$ cat src/rtl/serial_pkg.sv
// serial_pkg: definitions shared by the serial transmitter and receiver.
// Holds mode-byte bit positions, the bit-rate divisors, the divisor
// decode function and the frame state encoding.
package serial_pkg;

  localparam int unsigned MODE_W    = 8;
  localparam int unsigned DATA_W    = 8;
  localparam int unsigned DIV_W     = 16;
  localparam int unsigned STATE_W   = 3;
  localparam int unsigned BIT_CNT_W = 3;

  // Operating-mode byte field positions; bits [4:2] are reserved.
  localparam int unsigned MODE_BAUD_HI = 7;
  localparam int unsigned MODE_BAUD_LO = 6;
  localparam int unsigned MODE_STOP    = 5;
  localparam int unsigned MODE_PAR_ODD = 1;
  localparam int unsigned MODE_PAR_EN  = 0;

  // Clocks per serial bit for each bit-rate select code.
  localparam logic [DIV_W-1:0] DIV_SEL0 = 16'd10416;
  localparam logic [DIV_W-1:0] DIV_SEL1 = 16'd5208;
  localparam logic [DIV_W-1:0] DIV_SEL2 = 16'd2604;
  localparam logic [DIV_W-1:0] DIV_SEL3 = 16'd868;

  // Frame state codes.
  localparam logic [STATE_W-1:0] ST_IDLE   = 3'd0;
  localparam logic [STATE_W-1:0] ST_START  = 3'd1;
  localparam logic [STATE_W-1:0] ST_DATA   = 3'd2;
  localparam logic [STATE_W-1:0] ST_PARITY = 3'd3;
  localparam logic [STATE_W-1:0] ST_STOP1  = 3'd4;
  localparam logic [STATE_W-1:0] ST_STOP2  = 3'd5;
  localparam logic [STATE_W-1:0] ST_DONE   = 3'd6;

  typedef enum logic [STATE_W-1:0] {
    S_IDLE   = ST_IDLE,
    S_START  = ST_START,
    S_DATA   = ST_DATA,
    S_PARITY = ST_PARITY,
    S_STOP1  = ST_STOP1,
    S_STOP2  = ST_STOP2,
    S_DONE   = ST_DONE
  } frame_state_e;

  // Map the two bit-rate select bits to clocks per bit.
  function automatic logic [DIV_W-1:0] decode_divisor(input logic [1:0] sel);
    logic [DIV_W-1:0] div;
    case (sel)
      2'b00:   div = DIV_SEL0;
      2'b01:   div = DIV_SEL1;
      2'b10:   div = DIV_SEL2;
      default: div = DIV_SEL3;
    endcase
    return div;
  endfunction

endpackage

$ cat src/rtl/baud_tick_gen.sv
// baud_tick_gen: bit-period timer shared by transmitter and receiver.
// Ports: Clock, Reset_n (sync, active-low), enable, divisor (clocks per
// bit); tick_c is high during the last clock of each bit period.
// The counter is held at 0 while disabled, so it restarts from 0
// whenever enable rises.
module baud_tick_gen
  import serial_pkg::*;
(
  input  logic             Clock,
  input  logic             Reset_n,
  input  logic             enable,
  input  logic [DIV_W-1:0] divisor,
  output logic             tick_c
);

  logic [DIV_W-1:0] cnt_q;

  assign tick_c = enable && (cnt_q == (divisor - DIV_W'(1)));

  // Count 0..divisor-1 while enabled.
  always_ff @(posedge Clock) begin
    if (!Reset_n) begin
      cnt_q <= '0;
    end else if (!enable || tick_c) begin
      cnt_q <= '0;
    end else begin
      cnt_q <= cnt_q + DIV_W'(1);
    end
  end

endmodule

$ cat src/rtl/serial_tx_frame.sv
// serial_tx_frame: UART-style transmitter. Sends start bit, D7..D0,
// optional parity, then one or two stop bits, all formatted by the
// operating-mode byte MODOS_DE_OPERACAO.
// Ports: Clock, Reset_n (sync, active-low), TX_DATA/TX_LOAD byte
// handshake, CTS gates frame start; TX_READY idle/accepting,
// DATA_OUT serial line (idles high), TX_DONE one-clock end pulse.
module serial_tx_frame
  import serial_pkg::*;
#(
  parameter logic [MODE_W-1:0] MODOS_DE_OPERACAO = 8'b10110101
)
(
  input  logic              Clock,
  input  logic              Reset_n,
  input  logic [DATA_W-1:0] TX_DATA,
  input  logic              TX_LOAD,
  input  logic              CTS,
  output logic              TX_READY,
  output logic              DATA_OUT,
  output logic              TX_DONE
);

  localparam logic [DIV_W-1:0] DIV =
    decode_divisor(MODOS_DE_OPERACAO[MODE_BAUD_HI:MODE_BAUD_LO]);
  localparam logic PAR_EN   = MODOS_DE_OPERACAO[MODE_PAR_EN];
  localparam logic PAR_ODD  = MODOS_DE_OPERACAO[MODE_PAR_ODD];
  localparam logic ONE_STOP = MODOS_DE_OPERACAO[MODE_STOP];

  logic [STATE_W-1:0]   state_q,   state_d;
  logic [DATA_W-1:0]    shift_q,   shift_d;
  logic [BIT_CNT_W-1:0] bit_cnt_q, bit_cnt_d;
  logic                 par_q,     par_d;
  logic                 data_out_d;
  logic                 ready_d;
  logic                 done_d;
  logic                 accept_c;
  logic                 baud_en_c;
  logic                 tick_c;

  assign accept_c  = TX_LOAD && TX_READY && CTS;
  assign baud_en_c = (state_q != ST_IDLE) && (state_q != ST_DONE);

  baud_tick_gen u_baud (
    .Clock   (Clock),
    .Reset_n (Reset_n),
    .enable  (baud_en_c),
    .divisor (DIV),
    .tick_c  (tick_c)
  );

  // State and output registers; DATA_OUT comes straight from a flop.
  always_ff @(posedge Clock) begin
    if (!Reset_n) begin
      state_q   <= ST_IDLE;
      shift_q   <= '0;
      bit_cnt_q <= '0;
      par_q     <= 1'b0;
      DATA_OUT  <= 1'b1;
      TX_READY  <= 1'b1;
      TX_DONE   <= 1'b0;
    end else begin
      state_q   <= state_d;
      shift_q   <= shift_d;
      bit_cnt_q <= bit_cnt_d;
      par_q     <= par_d;
      DATA_OUT  <= data_out_d;
      TX_READY  <= ready_d;
      TX_DONE   <= done_d;
    end
  end

  // Next-state and next-output logic; each value computed here is what
  // the line carries for the whole of the following bit period.
  always_comb begin
    state_d    = state_q;
    shift_d    = shift_q;
    bit_cnt_d  = bit_cnt_q;
    par_d      = par_q;
    data_out_d = DATA_OUT;
    ready_d    = TX_READY;
    done_d     = 1'b0;

    case (state_q)
      ST_IDLE: begin
        data_out_d = 1'b1;
        ready_d    = 1'b1;
        if (accept_c) begin
          state_d    = ST_START;
          shift_d    = TX_DATA;
          par_d      = 1'b0;
          bit_cnt_d  = '0;
          data_out_d = 1'b0;
          ready_d    = 1'b0;
        end
      end

      ST_START: begin
        if (tick_c) begin
          state_d    = ST_DATA;
          data_out_d = shift_q[DATA_W-1];
          par_d      = par_q ^ shift_q[DATA_W-1];
          shift_d    = {shift_q[DATA_W-2:0], 1'b0};
          bit_cnt_d  = '0;
        end
      end

      ST_DATA: begin
        if (tick_c) begin
          if (bit_cnt_q == BIT_CNT_W'(DATA_W - 1)) begin
            // par_q now covers all eight data bits.
            if (PAR_EN) begin
              state_d    = ST_PARITY;
              data_out_d = par_q ^ PAR_ODD;
            end else begin
              state_d    = ST_STOP1;
              data_out_d = 1'b1;
            end
          end else begin
            data_out_d = shift_q[DATA_W-1];
            par_d      = par_q ^ shift_q[DATA_W-1];
            shift_d    = {shift_q[DATA_W-2:0], 1'b0};
            bit_cnt_d  = bit_cnt_q + BIT_CNT_W'(1);
          end
        end
      end

      ST_PARITY: begin
        if (tick_c) begin
          state_d    = ST_STOP1;
          data_out_d = 1'b1;
        end
      end

      ST_STOP1: begin
        if (tick_c) begin
          data_out_d = 1'b1;
          if (ONE_STOP) begin
            state_d = ST_DONE;
            done_d  = 1'b1;
          end else begin
            state_d = ST_STOP2;
          end
        end
      end

      ST_STOP2: begin
        if (tick_c) begin
          state_d    = ST_DONE;
          data_out_d = 1'b1;
          done_d     = 1'b1;
        end
      end

      ST_DONE: begin
        state_d    = ST_IDLE;
        data_out_d = 1'b1;
        ready_d    = 1'b1;
      end

      default: begin
        state_d    = ST_IDLE;
        data_out_d = 1'b1;
        ready_d    = 1'b1;
      end
    endcase
  end

endmodule

$ cat config.mk
export PLATFORM = asap7
export DESIGN_NAME = serial_tx_frame
export DESIGN_NICKNAME = d
export VERILOG_FILES = /design/src/rtl/serial_pkg.sv /design/src/rtl/baud_tick_gen.sv /design/src/rtl/serial_tx_frame.sv
export SDC_FILE = /design/constraint.sdc
export NUM_CORES = 1
export LEC_CHECK = 0
export ABC_CLOCK_PERIOD_IN_PS = 920
export BUFFER_PORTS_ARGS = -buffer_cell BUFx2_ASAP7_75t_R
export CORE_ASPECT_RATIO = 1.4
export CORE_MARGIN = 1
export CORE_UTILIZATION = 60
export CORNER = WC
export CTS_CLUSTER_DIAMETER = 30
export DETAILED_ROUTE_END_ITERATION = 10
export HOLD_SLACK_MARGIN = 6.0
export PLACE_DENSITY = 0.89
export RECOVER_POWER = 25
export SKIP_LAST_GASP = 1
export SLEW_MARGIN = 20
export SYNTH_ARGS = -nofsm -noshare
export SYNTH_HDL_FRONTEND = slang
export SYNTH_SLANG_ARGS = --single-unit
$ cat constraint.sdc
# times in ps, capacitances in fF
create_clock -name Clock -period 920 [get_ports Clock]
set_input_delay 92 -clock Clock [delete_from_list [all_inputs] [get_ports Clock]]
set_output_delay 92 -clock Clock [all_outputs]
set_load 5 [all_outputs]
==> results of run 1 <==
[layout make-up]
type	instances	share of cell area, %
Inverter	19	2.934
Tap cell	56	5.764
Clock inverter	1	0.2573
Timing Repair Buffer	14	3.603
Sequential cell	34	35.00
Multi-Input combinational cell	144	50.75
Clock buffer	6	1.698
[registers in the layout, indices dropped and copies added, names as in the netlist]
register      cells
u_baud.cnt_q     16
shift_q           8
TX_READY          1
state_q           3
DATA_OUT          1
bit_cnt_q         3
TX_DONE           1
par_q             1
[kinds of logic (layout without fill, tap and decap cells)]
group / Yosys count / in the layout
xor+xnor: 6 / 6
compound gates: 44 / 44
buf+inv: 38 / 40
simple gates: 94 / 94
flops: 34 / 34
[tightest hold or removal path, stage by stage]
cell and delay, ps:
BUFx2 23, AND3x1 20, AO32x1 28
[per-layer routing]
| layer | vias up | track usage, % | routed length (microns) |
|---|---|---|---|
| M2 | 949 | 13.65 | 147 |
| M3 | 84 | 14.41 | 208 |
| M4 | 19 | 2.185 | 28 |
| M6 | 0 | 0 | 0 |
| M7 | - | 0 | 0 |
| M1 | 749 | - | - |
| M5 | 0 | 3.196 | 20 |
[cells in the mapped netlist, types with 2 or more instances]
| cell type | n |
|---|---|
| XNOR2x2 | 2 |
| OA211x2 | 7 |
| NAND2x1 | 17 |
| AND2x2 | 10 |
| AND5x1 | 5 |
| OR4x2 | 2 |
| OR4x1 | 3 |
| BUFx2 | 18 |
| NOR2x1 | 6 |
| DFFHQNx1 | 34 |
| AO21x1 | 18 |
| OAI21x1 | 4 |
| OR5x1 | 2 |
| XOR2x2 | 4 |
| AND4x1 | 4 |
| AOI21x1 | 3 |
| OR2x2 | 5 |
| OAI22x1 | 3 |
| OR3x1 | 8 |
| OA21x2 | 7 |
| AND3x1 | 28 |
| INVx1 | 19 |
[metrics by stage]
stage                     total power (uW)  area, sq um  hold slack [ps]  util, %
final                                104.2        28.33            57.63    67.37
after global routing                 107.7        28.33            54.61    67.37
after floorplan                      88.57        26.52            97.46        -
after global placement               87.48        27.77            96.85    66.05
after detailed placement             88.01        27.77            98.93    66.05
after CTS                            104.2        28.33            56.72    67.37
[power by group]
part / internal, uW / switching, uW / total (uW)
clock network: 6.26 / 11.3 / 17.5
logic: 18.6 / 21.0 / 39.8
registers: 42.7 / 3.99 / 46.8
total: 67.6 / 36.2 / 104
[worst max-delay path by stage]
stage / cells past startpoint / end / from
finish: 5 / shift_q[1]$_SDFFE_PN0P_ / state_q[1]$_SDFFE_PN0P_
global route: 5 / shift_q[6]$_SDFFE_PN0P_ / state_q[1]$_SDFFE_PN0P_
CTS: 5 / shift_q[1]$_SDFFE_PN0P_ / state_q[1]$_SDFFE_PN0P_
detailed placement: 5 / shift_q[1]$_SDFFE_PN0P_ / state_q[1]$_SDFFE_PN0P_
global placement: 5 / shift_q[3]$_SDFFE_PN0P_ / state_q[1]$_SDFFE_PN0P_
floorplan: 5 / u_baud.cnt_q[15]$_SDFF_PP0_ / u_baud.cnt_q[0]$_SDFF_PP0_
==> flow_metrics.env, run 1 <==
export IMPL_synth_area_leaders="DFFHQNx1, AND3x1, AO21x1"
export IMPL_multi_input_area_sq_um=14.38
export IMPL_slew_headroom_pct=37.00
export IMPL_fin_crit_sh_pct=60.64
export IMPL_finalMaxSlewViolations=0
export IMPL_dpl_worst_slack_ps=372.8
export IMPL_fillers=246
export IMPL_drcViolationCount=0
export IMPL_ys_warnings_count=1
export IMPL_hpwl_microns=304.1
export IMPL_path_max_fanout=15
export IMPL_fin_tns_setup_ps=0
export IMPL_cts_clk_slew_worst_paths_ps=49
export IMPL_fmax_mhz=1792
export IMPL_syn_nets=228
export IMPL_ant_nets=0
export IMPL_cp_required_ps=976
export IMPL_cpMostUsedCell="NAND2x1"
export IMPL_hp_start="TX_DATA[0]"
export IMPL_hold_viol_final=0
export IMPL_synthArstFlopShare_pct=0
export IMPL_dp_cells=267
export IMPL_setup_viol=0
export IMPL_regToRegStartpoint="state_q[1]$_SDFFE_PN0P_"
export IMPL_cp_end_kind="flop"
export IMPL_dr_pass1_iters=2
export IMPL_setup_slack_ps=362.1
export IMPL_clkLatencyLatePin_ps=78
export IMPL_peakVddDrop_mv=1.523
export IMPL_grt_max_degree=20
export IMPL_fin_nets=230
export IMPL_cts_resized=0
export IMPL_r2r_end="shift_q[1]$_SDFFE_PN0P_"
export IMPL_num_rows=28
export IMPL_path_cells="XOR2x2, NAND2x1, AO21x1, NAND2x1, OA211x2"
export IMPL_synthSimpleGateAreaFrac_pct=33.15
export IMPL_drive_gt1_share_pct=27.98
export IMPL_cpLargestDelayFamily="flip-flops"
export IMPL_cpPeakStageDelay_ps=154
export IMPL_ys_flop_type="DFFHQNx1"
export IMPL_rsz0062_at_grt="false"
export IMPL_io_buffers=14
export IMPL_hold_end="shift_q[0]$_SDFFE_PN0P_"
export IMPL_synthXorXnorAreaFrac_pct=3.628
export IMPL_n_antenna_cell=0
export IMPL_slowest_stage="DFFHQNx1"
export IMPL_worstHoldPathCells=3
export IMPL_gp_congestion=0.5470
export IMPL_grt_overflow=0
export IMPL_crit_buf_inv=0
export IMPL_hold_class="in2reg"
export IMPL_io_pins=15
export IMPL_worstMarginPinSlew_ps=201.6
export IMPL_cts_setup_buffers=0
export IMPL_wl_microns=405
export IMPL_core_area_sq_um=42.05
export IMPL_avgSynthCellArea_sq_um=0.1228
export IMPL_synthCells=216
export IMPL_synth_cell_types=29
export IMPL_fin_cells=274
export IMPL_rr_worst_depth=5
export IMPL_drtIter0Drc=86
export IMPL_powerDensity_nw_per_um2=3677
export IMPL_grt_pass1_vias=1682
export IMPL_synth_largest_area_cell="DFFHQNx1"
export IMPL_critical_path_class="reg2reg"
export IMPL_final_common_cell="DFFHQNx1"
export IMPL_cts_buffers=5
export IMPL_yosysTopAreaCellShare_pct=37.38
export IMPL_synth_comb_area_leader="simple AND/OR/NAND/NOR gates"
export IMPL_synth_compound_area_share_pct=17.43
export IMPL_ys_ff_latch=34
export IMPL_die_w_microns=7.618
export IMPL_regArea_sq_um=9.914
export IMPL_p_leak_uw=0.3356
export IMPL_netlist_area_sq_um=26.52
export IMPL_vias_per_cell=6.573
export IMPL_synth_fa_ha_area_share_pct=0
export IMPL_track_usage_pct=6.878
export IMPL_cts_buffer_depth=2
export IMPL_cp_arrival_ps=614
export IMPL_syn2layout_area_growth_pct=6.817
export IMPL_cts_num_sinks=34
export IMPL_cts_tree="done"
export IMPL_ctsHoldBuffers=0
export IMPL_yosysSeqAreaShare_pct=37.38
export IMPL_htree_levels=2
export IMPL_grt_pass1_wl_microns=689
export IMPL_final_cell_mix="DFFHQNx1, AND3x1, INVx1, BUFx2, AO21x1"
export IMPL_finClkSkew_ps=6.734
export IMPL_die_h_microns=9.865
export IMPL_drv_cap=0
export IMPL_cp_start_kind="flop"
export IMPL_r2r_setup_slack_ps=362
export IMPL_dieArea_sq_um=75.15
export IMPL_cts_root_buf="BUFx2"
export IMPL_fin_crit_ps=557.9
export IMPL_status="completed"
export IMPL_vias=1801
export IMPL_wl_per_cell_microns=1.478
export IMPL_start_util_pct=63.07
No activity file was read; power rests on OpenSTA's default activity.
==> run 2: changes to the inputs <==
--- a/config.mk
+++ b/config.mk
@@ -5,16 +5,17 @@
 export SDC_FILE = /design/constraint.sdc
 export NUM_CORES = 1
 export LEC_CHECK = 0
-export ABC_CLOCK_PERIOD_IN_PS = 920
+export ABC_AREA = 1
+export ABC_CLOCK_PERIOD_IN_PS = 470
 export BUFFER_PORTS_ARGS = -buffer_cell BUFx2_ASAP7_75t_R
 export CORE_ASPECT_RATIO = 1.4
 export CORE_MARGIN = 1
-export CORE_UTILIZATION = 60
+export CORE_UTILIZATION = 55
 export CORNER = WC
 export CTS_CLUSTER_DIAMETER = 30
 export DETAILED_ROUTE_END_ITERATION = 10
 export HOLD_SLACK_MARGIN = 6.0
-export PLACE_DENSITY = 0.89
+export PLACE_DENSITY = 0.86
 export RECOVER_POWER = 25
 export SKIP_LAST_GASP = 1
 export SLEW_MARGIN = 20
==> constraint.sdc (replaced) <==
# times in ps, capacitances in fF
create_clock -name Clock -period 470 [get_ports Clock]
set_input_delay 47 -clock Clock [delete_from_list [all_inputs] [get_ports Clock]]
set_output_delay 47 -clock Clock [all_outputs]
set_load 5 [all_outputs]
==> run 2 against run 1 <==
Compared with the run above: worst setup slack got worse by 340 ps; die area up 27%; register-to-register slack got worse by 340 ps; critical path depth grew 4; utilization shrank 4.7 points; cell count is 32% higher; hold slack got worse by 29 ps; clock-buffer cell count increased by 1; flip-flop and latch count unchanged; clock skew rose by 1.9 ps; clock power is 98% higher; first-iteration DRC count is 83% lower; critical endpoint is now shift_q[5]$_SDFFE_PN0P_; highest routed layer unchanged.
==> flow_metrics.env, run 2 <==
export IMPL_fin_cells=362
export IMPL_wl_per_cell_microns=1.354
export IMPL_path_max_fanout=14
export IMPL_wl_microns=490
export IMPL_start_util_pct=56.97
export IMPL_cts_buffers=5
export IMPL_dieArea_sq_um=95.80
export IMPL_cp_arrival_ps=503
export IMPL_dr_pass1_iters=2
export IMPL_synth_largest_area_cell="DFFHQNx1"
export IMPL_drcViolationCount=0
export IMPL_cts_num_sinks=34
export IMPL_grt_max_degree=15
export IMPL_worstMarginPinSlew_ps=118.9
export IMPL_cts_tree="done"
export IMPL_grt_pass1_wl_microns=871
export IMPL_critical_path_class="reg2reg"
export IMPL_n_antenna_cell=0
export IMPL_syn_nets=283
export IMPL_slew_headroom_pct=62.84
export IMPL_placed_cell_area_sq_um=35.78
export IMPL_htree_levels=2
export IMPL_synth_comb_area_leader="simple AND/OR/NAND/NOR gates"
export IMPL_cp_start_kind="flop"
export IMPL_status="completed"
export IMPL_regMostFlops="u_baud.cnt_q"
export IMPL_cp_end_kind="flop"
export IMPL_ant_nets=0
export IMPL_netlist_area_sq_um=33.17
export IMPL_yosysTopAreaCellShare_pct=29.89
export IMPL_synth_most_common_cell="NAND2x1"
export IMPL_use_m4_pct=1.426
export IMPL_cp_required_ps=521
export IMPL_hold_viol_final=0
export IMPL_ys_flop_type="DFFHQNx1"
export IMPL_synthArstFlopShare_pct=0
export IMPL_fmax_mhz=2212
export IMPL_die_w_microns=8.563
export IMPL_peakVddDrop_mv=3.166
export IMPL_setup_viol=0
export IMPL_synthCells=271
export IMPL_synth_fa_ha_area_share_pct=0
export IMPL_p_total_uw=331.2
export IMPL_clkLatencyLatePin_ps=77
export IMPL_vias_per_cell=5.970
export IMPL_synth_compound_area_share_pct=20.70
export IMPL_synth_area_leaders="DFFHQNx1, NAND2x1, OAI21x1"
export IMPL_fin_nets=307
export IMPL_hold_class="in2reg"
export IMPL_largest_reg_flops=16
export IMPL_ys_ff_latch=34
export IMPL_grt_overflow=0
export IMPL_ys_warnings_count=1
export IMPL_yosysSeqAreaShare_pct=29.89
export IMPL_finClkSkew_ps=8.608
export IMPL_fillers=303
export IMPL_die_h_microns=11.19
export IMPL_multi_input_area_sq_um=20.46
export IMPL_rsz0062_at_grt="false"
export IMPL_core_area_sq_um=58.22
export IMPL_p_leak_uw=0.4049
export IMPL_synthTopCellsByCount="NAND2x1, DFFHQNx1, INVx1"
export IMPL_fin_tns_setup_ps=0
export IMPL_fin_crit_sh_pct=96.20
export IMPL_gp_congestion=0.5200
export IMPL_dp_cells=352
export IMPL_synthXorXnorAreaFrac_pct=1.934
export IMPL_cts_clk_slew_worst_paths_ps=49
export IMPL_vias=2161
export IMPL_cts_setup_buffers=0
export IMPL_hpwl_microns=389.2
export IMPL_cts_resized=0
export IMPL_final_common_cell="NAND2x1"
export IMPL_num_rows=33
export IMPL_grt_pass1_vias=2132
export IMPL_cts_root_buf="BUFx2"
export IMPL_top_regs="u_baud.cnt_q x16, shift_q x8"
export IMPL_io_pins=15
export IMPL_avgSynthCellArea_sq_um=0.1224
export IMPL_m2_usage_pct=12.95
export IMPL_syn2layout_area_growth_pct=10.07
export IMPL_drv_cap=0
export IMPL_cts_buffer_depth=2
export IMPL_drtIter0Drc=15
export IMPL_finalMaxSlewViolations=0
export IMPL_grt_m3_usage_pct=15.70
export IMPL_busiest_layer="M3"
export IMPL_io_buffers=14
export IMPL_regArea_sq_um=9.914
export IMPL_final_cell_mix="NAND2x1, DFFHQNx1, INVx1, BUFx2, NOR2x1"
export IMPL_drive_gt1_share_pct=23.31
export IMPL_fin_crit_ps=452.1
export IMPL_synthSimpleGateAreaFrac_pct=39.03
export IMPL_track_usage_pct=6.766
export IMPL_powerDensity_nw_per_um2=9072
export IMPL_final_cell_area_sq_um=36.51
export IMPL_synth_cell_types=28
## run 2: cell type report
| cell class | instances | share of cell area [%] |
|---|---|---|
| clock inverter | 1 | 0.1997 |
| inverter | 37 | 4.832 |
| tap | 66 | 5.272 |
| timing repair buffer | 25 | 5.112 |
| multi-input combinational | 192 | 56.03 |
| sequential | 34 | 27.16 |
| clock buffer | 7 | 1.398 |
## run 2: power by group
group,internal (uW),switching (uW),total (uW)
sequential,90.3,11.2,102
clock,12.4,22.2,34.6
combinational,61.0,134,195
## run 2: repair_timing
action / CTS / global route
hold buffers: 1 / 1
hold endpoints to repair: 1 / 1
endpoints found under the setup margin: 0 / 0
## run 2: kinds of logic after synthesis
kind of cell    Yosys count
xor+xnor                  4
compound gates           61
simple gates            127
flops                    34
buf+inv                  45
## run 2: metrics by stage
step	utilization, %	setup WS, ps	hold WS, ps
2_1_floorplan	-	54.61	64.76
3_3_place_gp	61.46	42.17	76.87
3_5_place_dp	61.46	34.46	78.75
4_1_cts	62.58	23.00	6.026
5_1_grt	62.71	6.646	25.24
6_report	62.71	17.87	28.88
## run 2: layer usage
metal / wire (microns) / part of all wire, % / vias up
M1: - / - / 920
M2: 180 / 37 / 1159
M3: 273 / 56 / 66
M4: 22 / 4.5 / 16
M5: 15 / 3.1 / 0
M6: 0 / 0 / 0
M7: 0 / 0 / -
## run 2: path summary, 6_finish.rpt
path / from / end / slack (ps) / cells past startpoint
setup reg to reg: state_q[2]$_SDFFE_PN0P_ / shift_q[5]$_SDFFE_PN0P_ / 18 / 9
setup / recovery: state_q[2]$_SDFFE_PN0P_ / shift_q[5]$_SDFFE_PN0P_ / 18 / 9
hold reg to reg: DATA_OUT$_SDFFE_PN1P_ / DATA_OUT$_SDFFE_PN1P_ / 77 / 1
hold / removal: Reset_n / TX_READY$_SDFFE_PN1N_ / 29 / 4
## run 2: critical path, cell delays in order, from the launching register on
cell and delay, ps:
DFFHQNx1 123, INVx3 38, NOR2x2 28, NAND2x2 29, NAND2x2 29, INVx4 38, AO21x1 34, BUFx3 55
NAND3x1 26, AOI21x1 21
==> run 3: changes to the inputs <==
--- a/config.mk
+++ b/config.mk
@@ -10,9 +10,10 @@
 export BUFFER_PORTS_ARGS = -buffer_cell BUFx2_ASAP7_75t_R
 export CORE_ASPECT_RATIO = 1.4
 export CORE_MARGIN = 1
-export CORE_UTILIZATION = 55
+export CORE_UTILIZATION = 56
 export CORNER = WC
 export CTS_CLUSTER_DIAMETER = 30
+export CTS_CLUSTER_SIZE = 25
 export DETAILED_ROUTE_END_ITERATION = 10
 export HOLD_SLACK_MARGIN = 6.0
 export PLACE_DENSITY = 0.86
@@ -21,4 +22,6 @@
 export SLEW_MARGIN = 20
 export SYNTH_ARGS = -nofsm -noshare
 export SYNTH_HDL_FRONTEND = slang
+export SYNTH_HIERARCHICAL = 1
+export SYNTH_MINIMUM_KEEP_SIZE = 0
 export SYNTH_SLANG_ARGS = --single-unit
==> run 3 against run 2 <==
Compared with the run above: the run now ends with negative setup slack unresolved; flip-flop and latch count unchanged; clock-buffer cell count unchanged; combinational power increased by 6%; cell area increased by 57%; critical path type unchanged; largest cell class unchanged; largest power group unchanged; highest routed layer unchanged.
==> flow_metrics.env, run 3 <==
export IMPL_htree_levels=2
export IMPL_setup_viol=32
export IMPL_p_leak_uw=0.6644
export IMPL_drive_gt1_share_pct=31.12
export IMPL_cp_start_kind="flop"
export IMPL_cp_arrival_ps=651
export IMPL_largest_reg_flops=16
export IMPL_wl_per_cell_microns=1.298
export IMPL_critical_path_class="reg2reg"
export IMPL_synthArstFlopShare_pct=0
export IMPL_slew_headroom_pct=57.96
export IMPL_top_regs="u_baud/cnt_q x16, shift_q x8"
export IMPL_fin_cells=578
export IMPL_finalMaxSlewViolations=0
export IMPL_dpl_worst_slack_ps=-106.5
export IMPL_setup_slack_ps=-104.4
export IMPL_grt_overflow=0
export IMPL_ant_nets=0
export IMPL_core_area_sq_um=83.98
export IMPL_ys_ff_latch=34
export IMPL_final_cell_mix="NAND2x1, INVx1, BUFx2, NOR2x1, OAI21x1"
export IMPL_multi_input_area_sq_um=33.93
export IMPL_cts_buffers=5
export IMPL_dp_cells=561
export IMPL_vias=3136
export IMPL_cts_root_buf="BUFx4"
export IMPL_hold_viol_final=0
export IMPL_hpwl_microns=614.8
export IMPL_hold_class="in2reg"
export IMPL_cts_buffer_depth=2
export IMPL_violations="negative setup slack"
export IMPL_regToRegStartpoint="state_q[2]$_SDFFE_PN0P_"
export IMPL_grt_pass1_vias=3062
export IMPL_synthCells=399
export IMPL_dieArea_sq_um=127.1
export IMPL_grt_pass1_wl_mm=1.295
export IMPL_regMostFlops="u_baud/cnt_q"
export IMPL_cts_tree="done"
export IMPL_synthTopCellsByCount="NAND2x1, INVx1, NOR2x1"
export IMPL_drtIter0Drc=8
export IMPL_worstHoldPathCells=3
export IMPL_yosysTopAreaCellShare_pct=20.69
export IMPL_m2_usage_pct=13.99
export IMPL_use_m4_pct=1.294
export IMPL_vias_per_cell=5.426
export IMPL_fillers=426
export IMPL_peakVddDrop_mv=2.913
export IMPL_fin_tns_setup_ps=-2750
export IMPL_avgSynthCellArea_sq_um=0.1201
export IMPL_cts_num_sinks=34
export IMPL_fin_nets=509
export IMPL_synth_most_common_cell="NAND2x1"
export IMPL_powerDensity_nw_per_um2=6468
export IMPL_netlist_area_sq_um=47.91
export IMPL_grt_m3_usage_pct=19.50
export IMPL_cp_end_kind="flop"
export IMPL_crit_start="state_q[2]$_SDFFE_PN0P_"
export IMPL_grt_max_degree=14
export IMPL_synth_area_leaders="DFFHQNx1, NAND2x1, OAI21x1"
export IMPL_dr_pass1_iters=3
export IMPL_ys_flop_type="DFFHQNx1"
export IMPL_die_h_microns=12.94
export IMPL_finClkSkew_ps=5.509
export IMPL_final_common_cell="NAND2x1"
export IMPL_gp_congestion=0.5492
export IMPL_num_rows=40
export IMPL_drv_cap=0
export IMPL_n_antenna_cell=0
export IMPL_fmax_mhz=1741
export IMPL_fin_crit_sh_pct=122.2
export IMPL_ys_warnings_count=33
export IMPL_synth_cell_types=33
export IMPL_synth_largest_area_cell="DFFHQNx1"
export IMPL_regArea_sq_um=9.914
export IMPL_wl_microns=750
export IMPL_io_buffers=14
export IMPL_worstMarginPinSlew_ps=134.5
export IMPL_cts_clk_slew_worst_paths_ps=34
export IMPL_rr_worst_depth=19
export IMPL_drcViolationCount=0
export IMPL_hp_start="Reset_n"
export IMPL_cp_required_ps=547
export IMPL_status="finished, violations left"
export IMPL_die_w_microns=9.817
export IMPL_fin_util_pct=68.16
export IMPL_clkLatencyLatePin_ps=82
export IMPL_busiest_layer="M3"
export IMPL_rsz0062_at_grt="true"
export IMPL_io_pins=15
export IMPL_syn2layout_area_growth_pct=19.48
export IMPL_yosysSeqAreaShare_pct=20.69
export IMPL_start_util_pct=57.05
export IMPL_fin_crit_ps=574.4
export IMPL_path_max_fanout=6
export IMPL_track_usage_pct=7.835
run 3: cell count changes after synthesis, moves of 3 or more:
cell | before | now
AND3x1 | 16 | 3
OAI21x1 | 27 | 37
NAND3x1 | 19 | 13
BUFx12f | 1 | 4
XOR2x2 | 3 | 18
XNOR2x2 | 1 | 11
NAND3x2 | 0 | 3
NOR2x2 | 3 | 16
BUFx3 | 3 | 0
AOI21x1 | 19 | 27
NOR2x1 | 28 | 45
NAND2x1 | 37 | 81
NOR3x1 | 0 | 5
INVx1 | 33 | 53
run 3: cells by family (layout without fill, tap and decap cells):
| family | count (synthesis) | count (layout) | share of synthesized area (%) |
|---|---|---|---|
| AND/OR/NAND/NOR | 187 | 187 | 40.78 |
| AO/OA/AOI/OAI | 78 | 78 | 18.50 |
| flip-flops | 34 | 34 | 20.69 |
| XOR/XNOR | 30 | 30 | 10.07 |
| other | 2 | 47 | 0.1826 |
| buffers and inverters | 68 | 122 | 9.769 |
run 3: final cells by class:
class / count / area share (%)
well taps: 80 / 4.075
clock inverters: 1 / 0.1274
repair buffers: 57 / 8.304
flip-flops and latches: 34 / 17.32
inverters: 57 / 4.890
multi-input cells: 295 / 59.27
clock buffers: 7 / 2.420
tie cells: 47 / 3.591
run 3: worst paths after layout:
check | to | slack [ps]
worst max-delay path | shift_q[2]$_SDFFE_PN0P_ | -104
worst min-delay path | TX_READY$_SDFFE_PN1N_ | 11
worst max register to register | shift_q[2]$_SDFFE_PN0P_ | -104
worst min register to register | shift_q[1]$_SDFFE_PN0P_ | 96
run 3: metal layers:
layer	routed length (microns)	vias to the layer above	share of wire (%)
M1	-	1382	-
M2	251	1670	33
M3	449	72	60
M4	28	12	3.7
M5	20	0	2.7
M6	0	0	0
M7	0	-	0
run 3: critical path, cell delays in order (launching register included):
cell	delay [ps]
DFFHQNx1	85
BUFx6f	36
INVx8	11
NAND2x2	18
INVx2	13
OR3x1	45
INVx1	19
AOI21x1	18
OAI21x1	17
NOR2x1	26
OA21x2	31
NAND2x1	20
NOR3x1	22
NAND2x1	23
NOR3x1	38
AOI21x1	32
NOR3x1	31
BUFx6f	43
NAND2x1	22
AOI21x1	15
run 3: metrics by stage:
step                      hold slack (ps)  power, uW  cell area, sq um
after floorplan                     40.26      266.3             50.04
after global placement              77.67      277.4             54.28
after detailed placement            78.46      280.2             54.28
after CTS                           8.401      368.2             56.73
after global routing                11.51      384.4             57.24
final                               11.28      370.2             57.24
run 3: power breakdown:
part           total [uW]  internal (uW)  leakage, uW  switching (uW)
registers            88.5           83.8       0.0884            4.55
logic                 206           75.9        0.547             130
clock network        75.4           49.1       0.0291            26.3
run 3: what timing repair did:
item,CTS,global route
endpoints found under the hold margin,3,0
endpoints found under the setup margin,33,33
setup buffers,3,2
gates resized for setup,13,7
cloned,2,0
hold buffers,2,0
pin swaps,13,18
